Note: the PDK is modified. The flow below ran on IHP SG13G2 with a modified .lib file, in which the cells' delays, pin capacitances and power were randomly rescaled. The results are therefore not those of the original IHP SG13G2. The other PDK files (.lef, .gds, wire RC) are unchanged.

--- src/rtl/lpc_encoder_param.sv ---
// Parametrised longitudinal-parity block encoder: data bytes + per-byte parity + column parity byte.
// Defining LPC_ENC_DOUBLE_BUF_EN adds an output register so collection overlaps emission.
module lpc_encoder_param #(
  parameter int IN_BYTES    = 2,
  parameter int BLOCK_BEATS = 4,
  parameter bit ODD_PARITY  = 1'b0,
  localparam int BB = IN_BYTES * BLOCK_BEATS,
  localparam int OW = 9 * BB + 8,
  localparam int CW = $clog2(BB + 1)
) (
  input  logic                  ACLK,
  input  logic                  ARESET,
  input  logic [8*IN_BYTES-1:0] TDATA,
  input  logic                  TVALID,
  input  logic                  TLAST,
  input  logic                  TUSER,
  output logic                  TREADY,
  output logic                  OUT_VALID,
  input  logic                  OUT_READY,
  output logic [OW-1:0]         OUT_DATA,
  output logic [CW-1:0]         OUT_BYTES,
  output logic                  OUT_LAST,
  output logic                  ABORT
);
  localparam int BCW = $clog2(BLOCK_BEATS + 1);
  localparam logic [BCW-1:0] FULL_BEATS = BCW'(BLOCK_BEATS);

  typedef enum logic [1:0] {
    ST_COLLECT = 2'd0,
    ST_EMIT    = 2'd1,
    ST_FULL    = 2'd2
  } state_t;

  state_t            state_r;
  logic              tready_r;
  logic              out_valid_r;
  logic [OW-1:0]     out_data_r;
  logic [CW-1:0]     out_bytes_r;
  logic              out_last_r;
  logic              abort_r;
  logic [8*BB-1:0]   acc_data_r;
  logic [BB-1:0]     acc_pv_r;
  logic [7:0]        acc_ph_r;
  logic [BCW-1:0]    acc_cnt_r;

  logic              accept_s;
  logic              restart_s;
  logic              close_s;
  logic [BCW-1:0]    base_cnt_s;
  logic [8*BB-1:0]   nxt_data_s;
  logic [BB-1:0]     nxt_pv_s;
  logic [7:0]        nxt_ph_s;
  logic [BCW-1:0]    nxt_cnt_s;
  logic [7:0]        beat_byte_s;
  logic [CW-1:0]     close_bytes_s;
  logic [OW-1:0]     close_word_s;

  function automatic logic [BB-1:0] byte_mask(input logic [CW-1:0] nbytes);
    logic [BB-1:0] m;
    for (int i = 0; i < BB; i++) begin
      m[i] = (i < int'(nbytes)) ? 1'b1 : 1'b0;
    end
    return m;
  endfunction

  // Running parities are kept even; odd mode inverts only bits that belong to received bytes.
  function automatic logic [OW-1:0] make_word(input logic [8*BB-1:0] d, input logic [BB-1:0] pv_even,
                                              input logic [7:0] ph_even, input logic [CW-1:0] nbytes);
    logic [BB-1:0] pv_o;
    logic [7:0]    ph_o;
    pv_o = pv_even ^ (byte_mask(nbytes) & {BB{ODD_PARITY}});
    ph_o = ph_even ^ {8{ODD_PARITY}};
    return {ph_o, pv_o, d};
  endfunction

  function automatic logic [CW-1:0] beats_to_bytes(input logic [BCW-1:0] beats);
    return CW'(int'(beats) * IN_BYTES);
  endfunction

  assign accept_s  = TVALID & tready_r;
  assign restart_s = TUSER & (acc_cnt_r != {BCW{1'b0}});

  // Next accumulator contents if the current beat is accepted
  always_comb begin
    beat_byte_s = 8'h00;
    if (restart_s) begin
      base_cnt_s = {BCW{1'b0}};
      nxt_data_s = {(8*BB){1'b0}};
      nxt_pv_s   = {BB{1'b0}};
      nxt_ph_s   = 8'h00;
    end else begin
      base_cnt_s = acc_cnt_r;
      nxt_data_s = acc_data_r;
      nxt_pv_s   = acc_pv_r;
      nxt_ph_s   = acc_ph_r;
    end
    for (int j = 0; j < IN_BYTES; j++) begin
      beat_byte_s = TDATA[8*(IN_BYTES-j)-1 -: 8];
      nxt_data_s[8*(int'(base_cnt_s)*IN_BYTES + j) +: 8] = beat_byte_s;
      nxt_pv_s[int'(base_cnt_s)*IN_BYTES + j] = ^beat_byte_s;
      nxt_ph_s = nxt_ph_s ^ beat_byte_s;
    end
    nxt_cnt_s     = base_cnt_s + BCW'(1'b1);
    close_s       = TLAST | (nxt_cnt_s == FULL_BEATS);
    close_bytes_s = beats_to_bytes(nxt_cnt_s);
    close_word_s  = make_word(nxt_data_s, nxt_pv_s, nxt_ph_s, close_bytes_s);
  end

`ifdef LPC_ENC_DOUBLE_BUF_EN
  logic              acc_last_r;
  logic [CW-1:0]     hold_bytes_s;
  logic [OW-1:0]     hold_word_s;
  assign hold_bytes_s = beats_to_bytes(acc_cnt_r);
  assign hold_word_s  = make_word(acc_data_r, acc_pv_r, acc_ph_r, hold_bytes_s);
`endif

  // Control FSM, accumulator and registered outputs
  always_ff @(posedge ACLK or posedge ARESET) begin
    if (ARESET) begin
      state_r     <= ST_COLLECT;
      tready_r    <= 1'b0;
      out_valid_r <= 1'b0;
      out_data_r  <= {OW{1'b0}};
      out_bytes_r <= {CW{1'b0}};
      out_last_r  <= 1'b0;
      abort_r     <= 1'b0;
      acc_data_r  <= {(8*BB){1'b0}};
      acc_pv_r    <= {BB{1'b0}};
      acc_ph_r    <= 8'h00;
      acc_cnt_r   <= {BCW{1'b0}};
`ifdef LPC_ENC_DOUBLE_BUF_EN
      acc_last_r  <= 1'b0;
`endif
    end else begin
      abort_r <= 1'b0;
`ifdef LPC_ENC_DOUBLE_BUF_EN
      if (out_valid_r && OUT_READY) begin
        out_valid_r <= 1'b0;
      end
`endif
      case (state_r)
        ST_COLLECT: begin
          tready_r <= 1'b1;
          if (accept_s) begin
            abort_r <= restart_s;
            if (close_s) begin
`ifdef LPC_ENC_DOUBLE_BUF_EN
              if (!out_valid_r || OUT_READY) begin
                out_valid_r <= 1'b1;
                out_data_r  <= close_word_s;
                out_bytes_r <= close_bytes_s;
                out_last_r  <= TLAST;
                acc_data_r  <= {(8*BB){1'b0}};
                acc_pv_r    <= {BB{1'b0}};
                acc_ph_r    <= 8'h00;
                acc_cnt_r   <= {BCW{1'b0}};
              end else begin
                // Output register busy: park the closed block in the accumulator
                acc_data_r  <= nxt_data_s;
                acc_pv_r    <= nxt_pv_s;
                acc_ph_r    <= nxt_ph_s;
                acc_cnt_r   <= nxt_cnt_s;
                acc_last_r  <= TLAST;
                tready_r    <= 1'b0;
                state_r     <= ST_FULL;
              end
`else
              out_valid_r <= 1'b1;
              out_data_r  <= close_word_s;
              out_bytes_r <= close_bytes_s;
              out_last_r  <= TLAST;
              acc_data_r  <= {(8*BB){1'b0}};
              acc_pv_r    <= {BB{1'b0}};
              acc_ph_r    <= 8'h00;
              acc_cnt_r   <= {BCW{1'b0}};
              tready_r    <= 1'b0;
              state_r     <= ST_EMIT;
`endif
            end else begin
              acc_data_r <= nxt_data_s;
              acc_pv_r   <= nxt_pv_s;
              acc_ph_r   <= nxt_ph_s;
              acc_cnt_r  <= nxt_cnt_s;
            end
          end
        end
`ifdef LPC_ENC_DOUBLE_BUF_EN
        ST_FULL: begin
          if (!out_valid_r || OUT_READY) begin
            out_valid_r <= 1'b1;
            out_data_r  <= hold_word_s;
            out_bytes_r <= hold_bytes_s;
            out_last_r  <= acc_last_r;
            acc_data_r  <= {(8*BB){1'b0}};
            acc_pv_r    <= {BB{1'b0}};
            acc_ph_r    <= 8'h00;
            acc_cnt_r   <= {BCW{1'b0}};
            acc_last_r  <= 1'b0;
            tready_r    <= 1'b1;
            state_r     <= ST_COLLECT;
          end else begin
            tready_r    <= 1'b0;
          end
        end
`else
        ST_EMIT: begin
          if (OUT_READY) begin
            out_valid_r <= 1'b0;
            tready_r    <= 1'b1;
            state_r     <= ST_COLLECT;
          end else begin
            tready_r    <= 1'b0;
          end
        end
`endif
        default: begin
          tready_r <= 1'b0;
          state_r  <= ST_COLLECT;
        end
      endcase
    end
  end

  assign TREADY    = tready_r;
  assign OUT_VALID = out_valid_r;
  assign OUT_DATA  = out_data_r;
  assign OUT_BYTES = out_bytes_r;
  assign OUT_LAST  = out_last_r;
  assign ABORT     = abort_r;

endmodule

--- config.mk ---
export PLATFORM = ihp-sg13g2
export DESIGN_NAME = lpc_encoder_param
export DESIGN_NICKNAME = d
export VERILOG_FILES = /design/src/rtl/lpc_encoder_param.sv
export SDC_FILE = /design/constraint.sdc
export NUM_CORES = 1
export LEC_CHECK = 0
export ABC_AREA = 0
export BUFFER_PORTS_ARGS = -buffer_cell sg13g2_buf_2
export CORE_MARGIN = 20
export CORE_UTILIZATION = 53
export DETAILED_ROUTE_END_ITERATION = 8
export HOLD_SLACK_MARGIN = 0.12
export LIB_FILES = /design/modified/sg13g2_stdcell_typ_1p20V_25C.lib
export PLACE_DENSITY = 0.76
export SLEW_MARGIN = 40
export SYNTH_ARGS = -nofsm -noshare
export SYNTH_HDL_FRONTEND = slang
export SYNTH_SLANG_ARGS = --single-unit
--- constraint.sdc ---
create_clock -name ACLK -period 4.15 [get_ports ACLK]
set_input_delay 0.415 -clock ACLK [delete_from_list [all_inputs] [get_ports ACLK]]
set_output_delay 0.415 -clock ACLK [all_outputs]
set_load 0.1 [all_outputs]
--- ihp-sg13g2_excerpts/config.mk ---
# From ihp-sg13g2/config.mk (excerpt)
# The design's config.mk overrides what is set with ?=.
export DONT_USE_CELLS += \
sg13g2_lgcp_1 \
sg13g2_sighold \
sg13g2_slgcp_1 \
sg13g2_dfrbp_2
export IO_PLACER_V ?= Metal2
export IO_PLACER_H ?= Metal3
export MIN_ROUTING_LAYER    ?= Metal2
export MAX_ROUTING_LAYER    ?= Metal5
--- ihp-sg13g2_excerpts/tech.lef ---
# From ihp-sg13g2/lef/sg13g2_tech.lef (excerpt)
LAYER Metal1
  TYPE ROUTING ;
  DIRECTION HORIZONTAL ;
  PITCH 0.42 ;
  WIDTH 0.16 ;
END Metal1
LAYER Metal2
  TYPE ROUTING ;
  DIRECTION VERTICAL ;
  PITCH 0.48 ;
  WIDTH 0.20 ;
END Metal2
LAYER Metal3
  TYPE ROUTING ;
  DIRECTION HORIZONTAL ;
  PITCH 0.42 ;
  WIDTH 0.20 ;
END Metal3
LAYER Metal4
  TYPE ROUTING ;
  DIRECTION VERTICAL ;
  PITCH 0.48 ;
  WIDTH 0.20 ;
END Metal4
LAYER Metal5
  TYPE ROUTING ;
  DIRECTION HORIZONTAL ;
  PITCH 0.42 ;
  WIDTH 0.20 ;
END Metal5
# From ihp-sg13g2/lef/sg13g2_stdcell.lef (excerpt)
SITE CoreSite
  CLASS CORE ;
  SIZE 0.48 BY 3.78 ;
END CoreSite
--- ihp-sg13g2_excerpts/setRC.tcl ---
# From ihp-sg13g2/setRC.tcl (excerpt)
# Resistance in kohm and capacitance in pF, per um of wire. Final timing uses extracted values instead.
set_layer_rc -layer Metal2 -resistance 2.53519E-03 -capacitance 1.69121E-04
set_layer_rc -layer Metal3 -resistance 1.54329E-03 -capacitance 1.82832E-04
set_layer_rc -layer Metal4 -resistance 6.31424E-04 -capacitance 1.66454E-04
set_layer_rc -layer Metal5 -resistance 6.84051E-04 -capacitance 8.57431E-05
set_wire_rc -signal -resistance 2.07259E-03 -capacitance 1.73072E-04
set_wire_rc -clock -resistance 2.48603E-03 -capacitance 1.44812E-04
--- ihp-sg13g2_excerpts/modified/cells.lib ---
/* modified .lib (not the original values) */
/* An excerpt, not the whole library; the values are the modified ones that the flow read. Cells:
   for some kinds of gate, the type with the most instances after synthesis of the first run. It
   also covers part of the worst setup path after synthesis of the first run. Some of that path's
   arcs have their delay table, with only the index points near the path's slews and loads. Where
   several tables fit an arc's edges, the slowest sets its delay; tables that set no delay on this
   path are left out. Further tables are examples, with their first few index points only.
   Everything else is left out. */
/* /design/modified/sg13g2_stdcell_typ_1p20V_25C.lib (modified) */
library (sg13g2_stdcell_typ_1p20V_25C) {
  delay_model : table_lookup;
  capacitive_load_unit (1,pf);
  leakage_power_unit : "1pW";
  time_unit : "1ns";
  voltage_unit : "1V";
  nom_voltage : 1.2;
  power_lut_template (POWER_7x7ds1) {
    variable_1 : input_transition_time;
    variable_2 : total_output_net_capacitance;
  }
  lu_table_template (TIMING_DELAY_7x7ds1) {
    variable_1 : input_net_transition;
    variable_2 : total_output_net_capacitance;
  }
  power_lut_template (passive_POWER_7x1ds1) {
    variable_1 : input_transition_time;
  }
  cell (sg13g2_a22oi_1) {
    area : 10.8486;
    cell_leakage_power : 126.367;
    pin (Y) {
      direction : "output";
      function : "!((A1*A2)+(B1*B2))";
      timing () {
        related_pin : "A2";
        timing_sense : negative_unate;
        timing_type : combinational;
        when : "(A1 * B1)";
        cell_fall (TIMING_DELAY_7x7ds1) {
          index_1 ("0.0186, 0.0966, 0.174");
          index_2 ("0.001, 0.0234");
          values ( \
            "0.0295132, 0.0874447", \
            "0.0479284, 0.110217", \
            "0.0604566, 0.13014" \
          );
        }
      }
      internal_power () {
        related_pin : "B2";
        rise_power (POWER_7x7ds1) {
          index_1 ("0.0186, 0.0966, 0.174");
          index_2 ("0.001, 0.0234, 0.039");
          values ( \
            "0.00309867, 0.00339127, 0.00337714", \
            "0.00278157, 0.0031205, 0.00319285", \
            "0.00284432, 0.00309726, 0.00308704" \
          );
        }
      }
    }
    pin (A1) {
      direction : "input";
      capacitance : 0.00313465;
    }
    pin (A2) {
      direction : "input";
      capacitance : 0.00312665;
    }
    pin (B1) {
      direction : "input";
      capacitance : 0.00306825;
    }
    pin (B2) {
      direction : "input";
      capacitance : 0.00304554;
    }
  }
  cell (sg13g2_and2_1) {
    area : 9.072;
    cell_leakage_power : 191.278;
    pin (X) {
      direction : "output";
      function : "(A*B)";
      timing () {
        related_pin : "A";
        timing_sense : positive_unate;
        timing_type : combinational;
        cell_rise (TIMING_DELAY_7x7ds1) {
          index_1 ("0.0186, 0.0966, 0.174");
          index_2 ("0.001, 0.0234, 0.039");
          values ( \
            "0.0397785, 0.0810492, 0.107271", \
            "0.0590923, 0.100947, 0.127123", \
            "0.0717666, 0.114117, 0.140429" \
          );
        }
      }
    }
    pin (A) {
      direction : "input";
      capacitance : 0.00231373;
    }
    pin (B) {
      direction : "input";
      capacitance : 0.00230787;
    }
  }
  cell (sg13g2_buf_2) {
    area : 9.072;
    cell_leakage_power : 261.425;
    pin (X) {
      direction : "output";
      function : "A";
    }
    pin (A) {
      direction : "input";
      capacitance : 0.00220018;
    }
  }
  cell (sg13g2_buf_8) {
    area : 23.5872;
    pin (X) {
      direction : "output";
      function : "A";
      timing () {
        related_pin : "A";
        timing_sense : positive_unate;
        timing_type : combinational;
        cell_rise (TIMING_DELAY_7x7ds1) {
          index_1 ("0.174, 0.3294, 0.6408");
          index_2 ("0.001, 0.1872");
          values ( \
            "0.0709656, 0.116554", \
            "0.0923064, 0.140572", \
            "0.12173, 0.17573" \
          );
        }
      }
    }
    pin (A) {
      direction : "input";
      capacitance : 0.00719526;
    }
  }
  cell (sg13g2_dfrbpq_1) {
    area : 48.9888;
    cell_leakage_power : 607.514;
    pin (Q) {
      direction : "output";
      function : "IQ";
      timing () {
        related_pin : "CLK";
        timing_sense : non_unate;
        timing_type : rising_edge;
        cell_rise (TIMING_DELAY_7x7ds1) {
          index_1 ("0.0186, 0.0966");
          index_2 ("0.001, 0.0234");
          values ( \
            "0.0969134, 0.137365", \
            "0.120207, 0.161015" \
          );
        }
      }
    }
    pin (CLK) {
      direction : "input";
      capacitance : 0.00276968;
      internal_power () {
        rise_power (passive_POWER_7x1ds1) {
          index_1 ("0.0186, 0.0966, 0.174");
          values ( \
            "0.0114887, 0.0110869, 0.0111144" \
          );
        }
      }
    }
    pin (D) {
      direction : "input";
      capacitance : 0.00141962;
    }
    pin (RESET_B) {
      direction : "input";
      capacitance : 0.00508666;
    }
    ff (IQ,IQN) {
      clear : "RESET_B'";
      clocked_on : "CLK";
      next_state : "D";
    }
  }
  cell (sg13g2_inv_1) {
    area : 5.4432;
    cell_leakage_power : 85.6844;
    pin (Y) {
      direction : "output";
      function : "!(A)";
      timing () {
        related_pin : "A";
        timing_sense : negative_unate;
        timing_type : combinational;
        cell_rise (TIMING_DELAY_7x7ds1) {
          index_1 ("0.0186, 0.0966");
          index_2 ("0.001, 0.0234, 0.039");
          values ( \
            "0.0137783, 0.0568809, 0.0858518", \
            "0.0266884, 0.0853439, 0.115469" \
          );
        }
      }
    }
    pin (A) {
      direction : "input";
      capacitance : 0.00226529;
    }
  }
  cell (sg13g2_mux2_1) {
    area : 18.144;
    cell_leakage_power : 221.705;
    pin (X) {
      direction : "output";
      function : "(!S*A0)+(S*A1)";
      timing () {
        related_pin : "A0";
        timing_sense : positive_unate;
        timing_type : combinational;
        cell_rise (TIMING_DELAY_7x7ds1) {
          index_1 ("0.0186, 0.0966");
          index_2 ("0.001, 0.0234, 0.039");
          values ( \
            "0.0412141, 0.0780547, 0.101211", \
            "0.0597405, 0.0967547, 0.119962" \
          );
        }
      }
    }
    pin (A0) {
      direction : "input";
      capacitance : 0.00214102;
    }
    pin (A1) {
      direction : "input";
      capacitance : 0.00222115;
    }
    pin (S) {
      direction : "input";
      capacitance : 0.00388874;
    }
  }
  cell (sg13g2_nand2_1) {
    area : 7.2576;
    cell_leakage_power : 62.5591;
    pin (Y) {
      direction : "output";
      function : "!(A*B)";
      timing () {
        related_pin : "A";
        timing_sense : negative_unate;
        timing_type : combinational;
        cell_rise (TIMING_DELAY_7x7ds1) {
          index_1 ("0.0186, 0.0966, 0.174");
          index_2 ("0.001, 0.0234, 0.039");
          values ( \
            "0.0149939, 0.0573278, 0.0858634", \
            "0.0288457, 0.0854786, 0.115032", \
            "0.0357583, 0.107783, 0.140866" \
          );
        }
      }
    }
    pin (A) {
      direction : "input";
      capacitance : 0.00204901;
    }
    pin (B) {
      direction : "input";
      capacitance : 0.00211447;
    }
  }
  cell (sg13g2_nor2b_1) {
    area : 9.072;
    cell_leakage_power : 148.494;
    pin (Y) {
      direction : "output";
      function : "!(A+!B_N)";
    }
    pin (A) {
      direction : "input";
      capacitance : 0.00277731;
    }
    pin (B_N) {
      direction : "input";
      capacitance : 0.00215263;
    }
  }
  cell (sg13g2_nor3_2) {
    area : 16.3296;
    pin (Y) {
      direction : "output";
      function : "!(A+B+C)";
      timing () {
        related_pin : "C";
        timing_sense : negative_unate;
        timing_type : combinational;
        cell_rise (TIMING_DELAY_7x7ds1) {
          index_1 ("0.0186, 0.0966");
          index_2 ("0.001, 0.0468, 0.078");
          values ( \
            "0.0467609, 0.256061, 0.394667", \
            "0.0702227, 0.285667, 0.424997" \
          );
        }
      }
    }
    pin (A) {
      direction : "input";
      capacitance : 0.00547171;
    }
    pin (B) {
      direction : "input";
      capacitance : 0.00546421;
    }
    pin (C) {
      direction : "input";
      capacitance : 0.00529326;
    }
  }
  cell (sg13g2_o21ai_1) {
    area : 9.072;
    cell_leakage_power : 93.7136;
    pin (Y) {
      direction : "output";
      function : "!((A1+A2)*B1)";
      timing () {
        related_pin : "A1";
        timing_sense : negative_unate;
        timing_type : combinational;
        cell_rise (TIMING_DELAY_7x7ds1) {
          index_1 ("0.0186, 0.0966, 0.174");
          index_2 ("0.001, 0.0234");
          values ( \
            "0.0427786, 0.143121", \
            "0.0610229, 0.16386", \
            "0.0728858, 0.18161" \
          );
        }
      }
      internal_power () {
        related_pin : "B1";
        rise_power (POWER_7x7ds1) {
          index_1 ("0.0186, 0.0966, 0.174");
          index_2 ("0.001, 0.0234, 0.039");
          values ( \
            "0.00150174, 0.00195714, 0.00195038", \
            "0.00136574, 0.00174785, 0.0017824", \
            "0.00149723, 0.00161957, 0.00174049" \
          );
        }
      }
    }
    pin (A1) {
      direction : "input";
      capacitance : 0.00242752;
    }
    pin (A2) {
      direction : "input";
      capacitance : 0.00240523;
    }
    pin (B1) {
      direction : "input";
      capacitance : 0.00231093;
    }
  }
  cell (sg13g2_or2_1) {
    area : 9.072;
    cell_leakage_power : 125.236;
    pin (X) {
      direction : "output";
      function : "(A+B)";
      timing () {
        related_pin : "B";
        timing_sense : positive_unate;
        timing_type : combinational;
        cell_fall (TIMING_DELAY_7x7ds1) {
          index_1 ("0.0186, 0.0966");
          index_2 ("0.001, 0.0234, 0.039");
          values ( \
            "0.0808553, 0.141747, 0.175452", \
            "0.110898, 0.172604, 0.206614" \
          );
        }
      }
    }
    pin (A) {
      direction : "input";
      capacitance : 0.00167875;
    }
    pin (B) {
      direction : "input";
      capacitance : 0.00156204;
    }
  }
  cell (sg13g2_tielo) {
    area : 7.2576;
    cell_leakage_power : 56.691;
    pin (L_LO) {
      direction : "output";
      function : "0";
    }
  }
  cell (sg13g2_xor2_1) {
    area : 14.5152;
    cell_leakage_power : 292.011;
    pin (X) {
      direction : "output";
      function : "(A^B)";
      timing () {
        related_pin : "A";
        timing_sense : non_unate;
        timing_type : combinational;
        cell_rise (TIMING_DELAY_7x7ds1) {
          index_1 ("0.0186, 0.0966, 0.174");
          index_2 ("0.001, 0.0234, 0.039");
          values ( \
            "0.0569644, 0.184947, 0.272602", \
            "0.0847194, 0.217054, 0.304994", \
            "0.101704, 0.244081, 0.332758" \
          );
        }
      }
    }
    pin (A) {
      direction : "input";
      capacitance : 0.00540055;
    }
    pin (B) {
      direction : "input";
      capacitance : 0.00482747;
    }
  }
}
The following results are with the modified .lib, not the original.
-- Word-level counts from Yosys, hierarchy flattened
Cells that the tools add are included.
- output and inout bits: 88
- flip-flop bits (word level): 172
- logic and storage cells: 74
- magnitude comparators: 4
- reduce and logical (&&, ||, !) cells: 11
- bitwise logic cells: 5
- equality and inequality tests: 5
- multiplexer cells: 30
- shift-type cells: 4
- $add $sub $neg: 4
- operator list (cell ; number):
    bitwise mux 64 bit ; 2
    2-to-1 mux 64 bit ; 2
    variable shift 8 x 33 -> 64 bit, first input constant ; 2
    indexed part select 8 x 33 -> 64 bit ; 2
    negator 32 -> 33 bit ; 1
    negator 7 -> 33 bit ; 1
    2-to-1 mux 8 bit ; 4
    bitwise mux 8 bit ; 2
    XOR reduction 8 bit ; 2
    XOR 8 bit ; 2
    2-to-1 mux 1 bit ; 10
    2-to-1 mux 2 bit ; 3
    2-to-1 mux 3 bit ; 2
    inequality test 2 bit, second input constant ; 3
    AND reduction 3 bit ; 2
    adder 4 x 1 -> 5 bit, second input constant ; 1
    greater-or-equal comparator 5 x 1 -> 1 bit, second input constant ; 1
    less-than comparator 5 x 4 -> 1 bit, second input constant ; 1
    greater-or-equal comparator 4 x 1 -> 1 bit, second input constant ; 1
    less-than comparator 4 bit, second input constant ; 1
    one-hot mux 1 bit (2 select lines) ; 2
    one-hot mux 2 bit (2 select lines) ; 1
    AND reduction 4 bit ; 1
    adder 3 x 1 -> 3 bit, second input constant ; 1
    11 further kinds ; 13

-- Logic depth before layout (Yosys ltp)
Gate-level depths: netlist of the first run.
- depth in word-level cells: 10
- depth in mapped cells: 11
- depth with buffers taken out: 5

-- Worst setup path before layout of the first run
No wires, ideal clock.
- path type: input to register
- start: in TUSER
- end: reg acc_data_r[34]
- cell stages on the path: 8
- data required time: 4080 ps
- arrival time: 970 ps
- buffers on the path: 3
- setup time: 70 ps
- slack: 3110 ps
- cells stage by stage: or2_1 buf_4 or2_1 buf_4 nor3_2 buf_8 a22oi_1 inv_1
- longest elaborated chain between the ends: 7
- elaborated cells on any way between the ends: 16
- ends and longest elaborated chain (element ; RTL line ; text):
    start, declared ; 16 ; input logic TUSER,
    bitwise AND 1 bit (*) ; 81 ; assign restart_s = TUSER & (acc_cnt_r != {BCW{1'b0}});
    2-to-1 mux 3 bit ; 86 ; if (restart_s) begin
    adder 4 x 1 -> 5 bit or negator 7 -> 33 bit (tied branches) ; 99 ; nxt_data_s[8*(int'(base_cnt_s)*IN_BYTES + j) +: 8] = beat_byte_s;
    negator 32 -> 33 bit (tied with other cells) ; 99 ;
    indexed part select 8 x 33 -> 64 bit (tied with other cells) ; 99 ;
    bitwise mux 64 bit ; 99 ;
    2-to-1 mux 64 bit (*) ; 146 ; if (close_s) begin
    end signal, assigned ; 127 ; acc_data_r <= {(8*BB){1'b0}};
    end signal, assigned ; 172 ; acc_data_r <= {(8*BB){1'b0}};
    end signal, assigned ; 180 ; acc_data_r <= nxt_data_s;
    end, declared ; 41 ; logic [8*BB-1:0] acc_data_r;
Mark *: on every way between the ends. The rest lies on a longest branch, timed or not.
A chain may end at the register's enable or synchronous reset.

-- Worst setup path after layout of the first run
- start: in TUSER
- end: reg out_data_r[21], in the netlist OUT_DATA[21]
- longest elaborated chain between the ends: 6
- elaborated cells on any way between the ends: 16
- ends and longest elaborated chain (element ; RTL line ; text):
    bitwise AND 1 bit (*) ; 81 ;
    2-to-1 mux 3 bit ; 86 ;
    adder 4 x 1 -> 5 bit (tied with other cells) ; 99 ;
    negator 32 -> 33 bit (tied with other cells) ; 99 ;
    indexed part select 8 x 33 -> 64 bit (tied with other cells) ; 99 ;
    bitwise mux 64 bit or AND reduction 3 bit (tied branches) ; n/a ;
    end signal, assigned ; 123 ; out_data_r <= {OW{1'b0}};
    end signal, assigned ; 169 ; out_data_r <= close_word_s;
    end, declared ; 37 ; logic [OW-1:0] out_data_r;
Marked as above.

-- The excerpt's cells in the synthesized netlist of the first run
- instances and area (cell ; number ; area (um2)):
    dfrbpq_1 ; 170 ; 8328.1
    nand2_1 ; 107 ; 776.6
    o21ai_1 ; 103 ; 934.4
    a22oi_1 ; 102 ; 1106.6
    inv_1 ; 53 ; 288.5
    and2_1 ; 47 ; 426.4
    nor2b_1 ; 45 ; 408.2
    buf_2 ; 37 ; 335.7
    xor2_1 ; 23 ; 333.8
    mux2_1 ; 13 ; 235.9
    nor3_2 ; 4 ; 65.3
    or2_1 ; 4 ; 36.3
    buf_8 ; 2 ; 47.2
    tielo ; 1 ; 7.3
    types not in the excerpt (11) ; 108 ; 1027.0
    all cells ; 819 ; 14357.1

-- Slew, load and delay along the worst setup path after synthesis of the first run
No wires, ideal clock.
- path type: input to register
- input arrival: 0.4150 ns
- arc by arc (cell ; pins ; transitions ; input transition (ns) ; fanout ; output load (pF) ; cell delay (ns) ; output arrival (ns)):
    or2_1 ; B to X ; fall to fall ; 0.0000 ; 1 ; 0.0030 ; 0.0790 ; 0.4940
    buf_4 ; A to X ; fall to fall ; 0.0261 ; 5 ; 0.0199 ; 0.0475 ; 0.5416
    or2_1 ; A to X ; fall to fall ; 0.0182 ; 1 ; 0.0030 ; 0.0924 ; 0.6339
    buf_4 ; A to X ; fall to fall ; 0.0267 ; 3 ; 0.0089 ; 0.0431 ; 0.6770
    nor3_2 ; C to Y ; fall to rise ; 0.0134 ; 7 ; 0.0264 ; 0.1610 ; 0.8380
    buf_8 ; A to X ; rise to rise ; 0.2001 ; 10 ; 0.0318 ; 0.0822 ; 0.9202
    a22oi_1 ; A2 to Y ; rise to fall ; 0.0224 ; 1 ; 0.0022 ; 0.0336 ; 0.9538
    inv_1 ; A to Y ; fall to rise ; 0.0271 ; 1 ; 0.0014 ; 0.0160 ; 0.9698
- arrival time: 0.9698 ns
- data required time: 4.0802 ns
- slack: 3.1104 ns

The following results are with the modified .lib, not the original.
==> results.toml, run 1 <==
[clocking]
clock-sinks = 170
cts.path.max_buffers = 3
post-cts-setup-buffer-count = 0
cts_made_buffers = 49
cts_tree = "built"
ctsHoldBuffers = 0
insertion_delay_ns = 0.19
cts_resized = 0
cts.htree.levels = 5
clkTransAtPathRegs_ns = 0.02
cts_root_buffer = "buf_8"

[grt]
grt_max_degree = 17
track_usage = 0.09395
grt_overflow_total = 0
antenna_found_initial = 0
first_global_vias = 6491
grt_pass1_wl_mm = 45.23

[power_and_ir_drop]
p_sw_w = 0.001671
seqPwrFrac = 0.502
leakagePower_nw = 716.1
p_per_area_nw_per_um2 = 334.0
sw_frac_of_total = 0.2916
ir_drop_uv = 8026
p_comb_frac = 0.239
power.share.clock = 0.259
internal_power_w = 0.004059

[critical_path]
cp_cell_sequence = "buf_2 > or2_1 > o21ai_1 > nand2_1 > buf_1 > buf_1 > buf_1 > buf_1 > buf_1 > buf_1 > o21ai_1"
arrival_ns = 1.45
worstPathRequired_ns = 4.27
worst-path-buf-inv = 7
r2r-start = "acc_cnt_r[2]$_DFFE_PP0P_"
cp_common_cell = "buf_1"
cp_slowest_cell = "o21ai_1"
reg2reg_slack_ns = 2.98
cp_slowest_stage_delay_ns = 0.22
critPathLaunchType = "input port"
cp_max_fo = 8
crit_type = "in -> reg"
path_delay_family = "buffers and inverters"
startpoint = "TUSER"
end_kind = "flip-flop"

[die]
die-height_um = 204.6
die_w_um = 204.6
taps = 0
dieArea_um2 = 41870
ioPinCount = 110
core-area_um2 = 26060
rows = 42
start_util = 0.5510

[placement]
dp_hpwl_mm = 21.96
io_buffers = 108
dp.cells = 969
gp_congestion = 0.5148

[synthesis]
yosysTopAreaCell = "dfrbpq_1"
synth_comb_area_leader = "compound AO/OA/AOI/OAI gates"
ys_seq_area_frac = 0.5801
synth_flop_cell = "dfrbpq_1"
synth_warnings = 1
synth_xor_area_frac = 0.03741
avgSynthCellArea_um2 = 17.53
synthTopCellsByArea = "dfrbpq_1 (58%), a22oi_1 (7.7%), o21ai_1 (6.5%)"
syn-instance-count = 819
synth_seq_cells = 170
yosysTopAreaCellShare = 0.5801
yosys.area_share.simple = 0.1364
synthesis.area_um2 = 14360
yosysUniqueCellTypes = 25
synth_compound_area_frac = 0.1602
synthMuxAreaShare = 0.01643
synth_nets = 841

[detailed_routing]
final_antenna_net_count = 0
vias_per_cell = 6.313
vias = 6490
drtIter0Drc = 329
first_pass_iters = 4
drc_errors = 0
wl_per_cell_um = 29.04
wl_mm = 29.86

[timing]
clock.fmax_ghz = 0.7467
rsz0062_at_grt = "no"
finClkSkew_ns = 0.003746
hold_viol = 0
tns_ns = 0
setup_viol = 0
tightestPinTransition_ns = 0.4012
fin_crit_sh = 0.3227
drv_slew = 0
fanout_violations = 1
relSlewSlack = 0.8400
min_period_ns = 1.339

[cells_and_area]
layout.nets = 1042
finalNonFillerCells = 1028
nFillCells = 1273
area_growth_pct = 19.48
layout-drive-gt1-share = 0.1702
n_antenna_cell = 0

[outcome]
status = "complete, but fails checks"
violations = "max-fanout violations"

[flow_run]
maxCapViolations = 0

[worst_hold_path]
hp-start = "OUT_DATA[73]$_DFFE_PP0P_"
min_path_type = "reg -> reg"
## sequential cells by signal, indices dropped and copies added, names as in the netlist
| name | count |
|---|---|
| OUT_DATA | 80 |
| acc_data_r | 64 |
| acc_ph_r | 8 |
| acc_pv_r | 8 |
| OUT_BYTES | 3 |
| acc_cnt_r | 3 |
| ABORT | 1 |
| OUT_LAST | 1 |
| OUT_VALID | 1 |
| TREADY | 1 |
## path summary, 6_finish.rpt
kind | endpoint | depth (start not counted)
max | OUT_DATA[21]$_DFFE_PP0P_ | 11
max reg2reg | OUT_DATA[21]$_DFFE_PP0P_ | 10
max in group asynchronous | acc_data_r[1]$_DFFE_PP0P_ | 8
min | OUT_DATA[73]$_DFFE_PP0P_ | 2
min reg2reg | OUT_DATA[73]$_DFFE_PP0P_ | 2
min in group asynchronous | acc_data_r[53]$_DFFE_PP0P_ | 3
## stage by stage
step / cell area [um^2] / utilization / power (W) / setup WS, ns / hold slack, ns
5_1_grt: 17160 / 0.6584 / 0.005920 / 2.746 / 0.1677
2_1_floorplan: 14360 / - / 0.003955 / 1.785 / 0.1537
6_report: 17160 / 0.6584 / 0.005730 / 2.811 / 0.1620
4_1_cts: 17160 / 0.6584 / 0.005743 / 2.856 / 0.1643
3_5_place_dp: 15510 / 0.5951 / 0.004250 / 2.637 / 0.1620
3_3_place_gp: 15510 / 0.5951 / 0.004225 / 2.713 / 0.1595
## per-layer routing
| layer | global-route usage | wire length (um) |
|---|---|---|
| Metal3 | 0.1561 | 13780 |
| Metal4 | 0 | 769 |
| Metal2 | 0.2272 | 15290 |
| Metal5 | 0 | 16 |
## worst min-delay path, cell delays in order (launching register included)
cell and delay (ns):
dfrbpq_1 0.10, nand2_1 0.02, o21ai_1 0.02
## power by group through the flow
stage	clock network [W]	registers (W)	logic, W
CTS	0.00149	0.00288	0.00137
floorplan	0	0.00353	0.000427
detailed placement	0	0.00288	0.00137
finish	0.00149	0.00288	0.00137
global placement	0	0.00288	0.00134
global route	0.00157	0.00290	0.00145
## cells in the final DEF (no fill, tap or decap)
cell type / instances
nor3_1: 2
or3_1: 1
buf_8: 33
dfrbpq_1: 170
nor2b_1: 45
buf_4: 10
mux2_1: 13
nand2b_1: 4
xnor2_1: 14
inv_1: 53
nor2_1: 11
a21o_1: 4
a22oi_1: 102
nor3_2: 4
or2_1: 4
tielo: 1
buf_16: 16
a21oi_1: 23
nand3_1: 6
o21ai_1: 103
nor2_2: 4
buf_2: 108
nand2_1: 107
xor2_1: 23
and2_1: 47
buf_1: 120
## synthesized netlist by cell type, drive strengths merged (13+ instances only)
cell type,count
a21oi,23
a22oi,102
and2,47
buf,78
dfrbpq,170
inv,53
mux2,13
nand2,107
nor2,15
nor2b,45
o21ai,103
xnor2,14
xor2,23
## cell type report
class                   count  area, um^2  share of cell area
clock buffers              59        1649             0.09612
tie cells                   1       7.258           0.0004230
repair buffers            228        1851              0.1079
multi-input cells         517        5035              0.2934
inverters                  53       288.5             0.01681
flip-flops and latches    170        8328              0.4854
## kinds of logic after synthesis
family	after synthesis
xor+xnor	37
flops	170
other cells	1
compound gates	232
mux	13
buf+inv	131
simple gates	235
Note: power is estimated with default switching activity, not from simulation.
==> run 2: changes to the inputs <==
--- a/config.mk
+++ b/config.mk
@@ -8,11 +8,11 @@
 export ABC_AREA = 0
 export BUFFER_PORTS_ARGS = -buffer_cell sg13g2_buf_2
 export CORE_MARGIN = 20
-export CORE_UTILIZATION = 53
+export CORE_UTILIZATION = 52
 export DETAILED_ROUTE_END_ITERATION = 8
 export HOLD_SLACK_MARGIN = 0.12
 export LIB_FILES = /design/modified/sg13g2_stdcell_typ_1p20V_25C.lib
-export PLACE_DENSITY = 0.76
+export PLACE_DENSITY = 0.78
 export SLEW_MARGIN = 40
 export SYNTH_ARGS = -nofsm -noshare
 export SYNTH_HDL_FRONTEND = slang
==> constraint.sdc (replaced) <==
create_clock -name ACLK -period 1.2 [get_ports ACLK]
set_input_delay 0.12 -clock ACLK [delete_from_list [all_inputs] [get_ports ACLK]]
set_output_delay 0.12 -clock ACLK [all_outputs]
set_load 0.1 [all_outputs]
The following results are with the modified .lib, not the original.
==> results.toml, run 2 (same netlist as run 1, synthesis figures left out) <==
[critical_path]
cp_num_cells = 12
r2r_end = "OUT_DATA[44]$_DFFE_PP0P_"
cp_common_cell = "buf_1"
critPathLaunchType = "input port"
r2r.worst_path.cells = 8
worstPathRequired_ns = 1.31
crit_type = "in -> reg"
end_kind = "flip-flop"
cp_slowest_cell = "dlygate4sd3_1"
reg2reg_slack_ns = 0.21
arrival_ns = 1.13
cp_slowest_stage_delay_ns = 0.23
worst-path-buf-inv = 7
path_delay_family = "buffers and inverters"
cp_max_fo = 8
r2r-start = "acc_cnt_r[0]$_DFFE_PP0P_"
cp_cell_sequence = "dlygate4sd3_1 > buf_2 > or2_1 > o21ai_1 > buf_1 > nand2_1 > buf_1 > buf_2 > buf_1 > buf_1 > nand2_1 > o21ai_1"

[die]
taps = 0
start_util = 0.5335
die-height_um = 206.2
dieArea_um2 = 42510
ioPinCount = 110
die_w_um = 206.2
core-area_um2 = 26920
rows = 43

[detailed_routing]
first_pass_iters = 4
drtIter0Drc = 397
wl_per_cell_um = 28.78
drc_errors = 0
vias = 6548
vias_per_cell = 6.260
final_antenna_net_count = 0
wl_mm = 30.11

[timing]
clock.fmax_ghz = 0.9784
tightestPinTransition_ns = 0.2798
relSlewSlack = 0.8884
setup_viol = 0
tns_ns = 0
finClkSkew_ns = 0.01985
layout_setup_ws_ns = 0.1779
hold_viol = 0
min_period_ns = 1.022
fin_crit_sh = 0.8517
rsz0062_at_grt = "no"
drv_slew = 0
fanout_violations = 1

[outcome]
violations = "max-fanout violations"
status = "complete, but fails checks"

[flow_run]
maxCapViolations = 0

[clocking]
post-cts-setup-buffer-count = 0
cts.path.max_buffers = 3
cts_tree = "built"
cts.htree.levels = 5
cts_resized = 0
cts_root_buffer = "buf_8"
insertion_delay_ns = 0.20
ctsHoldBuffers = 10
clkTransAtPathRegs_ns = 0.01
clock-sinks = 170
cts_made_buffers = 49

[cells_and_area]
final_common_cell = "dfrbpq_1"
layout.nets = 1060
n_antenna_cell = 0
most-common-layout-cells = "dfrbpq_1 (170), buf_1 (123), buf_2 (113), nand2_1 (107), o21ai_1 (103)"
layout-drive-gt1-share = 0.1730
largest_register_ffs = 80
area_growth_pct = 21.10

[grt]
antenna_found_initial = 0
grt_max_degree = 17
track_usage = 0.09505
first_global_vias = 6564
grt_pass1_wl_mm = 45.86
grt_overflow_total = 0

[power_and_ir_drop]
leakagePower_nw = 767.5
ir_drop_uv = 13210
p_per_area_nw_per_um2 = 1141

[worst_hold_path]
hp-start = "OUT_DATA[59]$_DFFE_PP0P_"
min_path_cells = 2
min_to = "OUT_DATA[59]$_DFFE_PP0P_"
min_path_type = "reg -> reg"

[placement]
gp_congestion = 0.5074
dp_hpwl_mm = 22.37
pre_cts_slack_ns = 0.2322
io_buffers = 108
run 2: cell type report:
class                   count  area (um^2)
inverters                  53        290.3
tie cells                   1        7.258
flip-flops and latches    170         8328
fillers                  1291         9526
clock buffers              59         1649
repair buffers            246         2081
multi-input cells         517         5035
run 2: metrics by stage:
| stage | hold WS, ns | instances | total power [W] | area [um^2] | utilization |
|---|---|---|---|---|---|
| 2_1_floorplan | 0.1537 | 819 | 0.01365 | 14360 | - |
| 3_3_place_gp | 0.1600 | 977 | 0.01463 | 15580 | 0.5788 |
| 3_5_place_dp | 0.1614 | 977 | 0.01471 | 15580 | 0.5788 |
| 4_1_cts | 0.1641 | 1046 | 0.01988 | 17390 | 0.6461 |
| 5_1_grt | 0.1209 | 1046 | 0.02049 | 17390 | 0.6461 |
| 6_report | 0.1627 | 1046 | 0.01984 | 17390 | 0.6461 |
run 2: worst min-delay path, stage by stage, from the launching register on:
cell	delay (ns)
dfrbpq_1	0.10
nand2_1	0.02
o21ai_1	0.02
run 2: layer usage:
layer	vias to the layer above	share of wire	track usage	wire length, um
Metal3	187	0.47	0.1565	14080
Metal1	3346	-	-	-
Metal4	2	0.034	0.0007401	1037
Metal2	3013	0.50	0.2311	14970
Metal5	-	0.00053	0	16
run 2: how the worst max path moves through the flow:
stage / startpoint / endpoint
after global placement: TUSER / OUT_DATA[42]$_DFFE_PP0P_
after floorplan: ARESET / ABORT$_DFF_PP0_
final: TUSER / OUT_DATA[45]$_DFFE_PP0P_
after detailed placement: TUSER / OUT_DATA[45]$_DFFE_PP0P_
after global routing: acc_cnt_r[0]$_DFFE_PP0P_ / OUT_DATA[33]$_DFFE_PP0P_
after CTS: TUSER / OUT_DATA[45]$_DFFE_PP0P_
run 2: where the power goes:
part | internal [W] | total (W) | switching, W
Combinational | 0.00110 | 0.00476 | 0.00366
Clock | 0.00339 | 0.00514 | 0.00175
Sequential | 0.00957 | 0.00993 | 0.000355
Total | 0.0141 | 0.0198 | 0.00577
==> run 3: changes to the inputs <==
--- a/config.mk
+++ b/config.mk
@@ -13,6 +13,7 @@
 export HOLD_SLACK_MARGIN = 0.12
 export LIB_FILES = /design/modified/sg13g2_stdcell_typ_1p20V_25C.lib
 export PLACE_DENSITY = 0.78
+export RECOVER_POWER = 100
 export SLEW_MARGIN = 40
 export SYNTH_ARGS = -nofsm -noshare
 export SYNTH_HDL_FRONTEND = slang
The following results are with the modified .lib, not the original.
==> results.toml, run 3 (same netlist as run 1, synthesis figures left out) <==
[detailed_routing]
drc_errors = 0
first_pass_iters = 4
final_antenna_net_count = 0
drtIter0Drc = 401
vias = 6519
vias_per_cell = 6.232
wl_mm = 29.95
wl_per_cell_um = 28.64

[placement]
dp_hpwl_mm = 22.37
placed_cell_area_um2 = 15580
gp_congestion = 0.5074
io_buffers = 108
pre_cts_slack_ns = 0.2322

[timing]
holdWs_ns = 0.1617
rsz0062_at_grt = "no"
fanout_violations = 1
tightestPinTransition_ns = 0.3151
min_period_ns = 1.053
fin_crit_sh = 0.8771
relSlewSlack = 0.8743
drv_slew = 0
finClkSkew_ns = 0.02160
layout_setup_ws_ns = 0.1474
tns_ns = 0
clock.fmax_ghz = 0.9501
hold_viol = 0
setup_viol = 0

[cells_and_area]
nFillCells = 1333
area_growth_pct = 19.85
most-common-layout-cells = "buf_1 (217), dfrbpq_1 (170), nand2_1 (107), o21ai_1 (103), a22oi_1 (102)"
layout.nets = 1060
final_common_cell = "buf_1"
fin_area_um2 = 17210
multi_input_area_um2 = 5028
largest_register_ffs = 80
register_area_um2 = 8328
layout-drive-gt1-share = 0.08126
n_antenna_cell = 0

[die]
ioPinCount = 110
taps = 0
die-height_um = 206.2
die_w_um = 206.2
start_util = 0.5335
dieArea_um2 = 42510
rows = 43
core-area_um2 = 26920

[grt]
grt_max_degree = 17
antenna_found_initial = 0
track_usage = 0.09505
first_global_vias = 6564
grt_pass1_wl_mm = 45.86
grt_overflow_total = 0

[critical_path]
worstPathRequired_ns = 1.31
end_kind = "flip-flop"
arrival_ns = 1.16
cp_max_fo = 8
critPathLaunchType = "input port"
crit_type = "in -> reg"

[clocking]
cts_made_buffers = 49
cts_resized = 0
insertion_delay_ns = 0.20
cts_root_buffer = "buf_8"
clock-sinks = 170
cts.path.max_buffers = 3
clkTransAtPathRegs_ns = 0.02
cts.htree.levels = 5
cts_tree = "built"

[flow_run]
maxCapViolations = 0

[outcome]
violations = "max-fanout violations"
status = "complete, but fails checks"

[power_and_ir_drop]
leakagePower_nw = 762.4
p_per_area_nw_per_um2 = 1144
ir_drop_uv = 13130

[worst_hold_path]
min_path_type = "reg -> reg"
==> run 3: power by group <==
part | internal (W) | switching [W]
logic | 0.000973 | 0.00365
clock network | 0.00339 | 0.00175
registers | 0.00957 | 0.000344
total | 0.0139 | 0.00575
==> run 3: timing repair <==
action / 4_1_cts / 5_1_grt
endpoints found under the setup margin: 0 / 0
hold buffers: 10 / 0
endpoints found under the hold margin: 26 / 0
setup buffers: 0 / 0
==> run 3: layout make-up <==
type | instances | area share
tie cells | 1 | 0.0004217
repair buffers | 246 | 0.1110
clock buffers | 59 | 0.09583
flip-flops and latches | 170 | 0.4839
inverters | 53 | 0.01676
multi-input cells | 517 | 0.2921
==> run 3: metrics by stage <==
stage               cells  power (W)    util
floorplan             819    0.01365       -
global placement      977    0.01463  0.5788
detailed placement    977    0.01471  0.5788
CTS                  1046    0.01988  0.6461
global route         1046    0.02035  0.6394
finish               1046    0.01969  0.6394
==> run 3: layer usage <==
layer	GRT usage	routed length [um]
Metal5	0	18
Metal4	0.0007401	1167
Metal3	0.1565	14110
Metal2	0.2311	14650
==> run 3: worst paths after layout <==
check | from | end | slack, ns | cells after the start
min in group asynchronous | ARESET | acc_pv_r[4]$_DFFE_PP0P_ | 0.22 | 3
worst min register to register | OUT_DATA[59]$_DFFE_PP0P_ | OUT_DATA[59]$_DFFE_PP0P_ | 0.16 | 2
worst max register to register | acc_cnt_r[0]$_DFFE_PP0P_ | acc_data_r[9]$_DFFE_PP0P_ | 0.18 | 7
max in group asynchronous | ARESET | OUT_DATA[75]$_DFFE_PP0P_ | 0.71 | 5
worst min-delay path | OUT_DATA[59]$_DFFE_PP0P_ | OUT_DATA[59]$_DFFE_PP0P_ | 0.16 | 2
worst max-delay path | TUSER | OUT_DATA[40]$_DFFE_PP0P_ | 0.15 | 11
==> run 3: critical path, cell delays in order <==
cell and delay (ns):
dlygate4sd3_1 0.23, buf_1 0.06, or2_1 0.15, o21ai_1 0.07, buf_1 0.10, nand2_1 0.05, buf_1 0.10, buf_1 0.09
buf_1 0.07, buf_1 0.06, o21ai_1 0.06
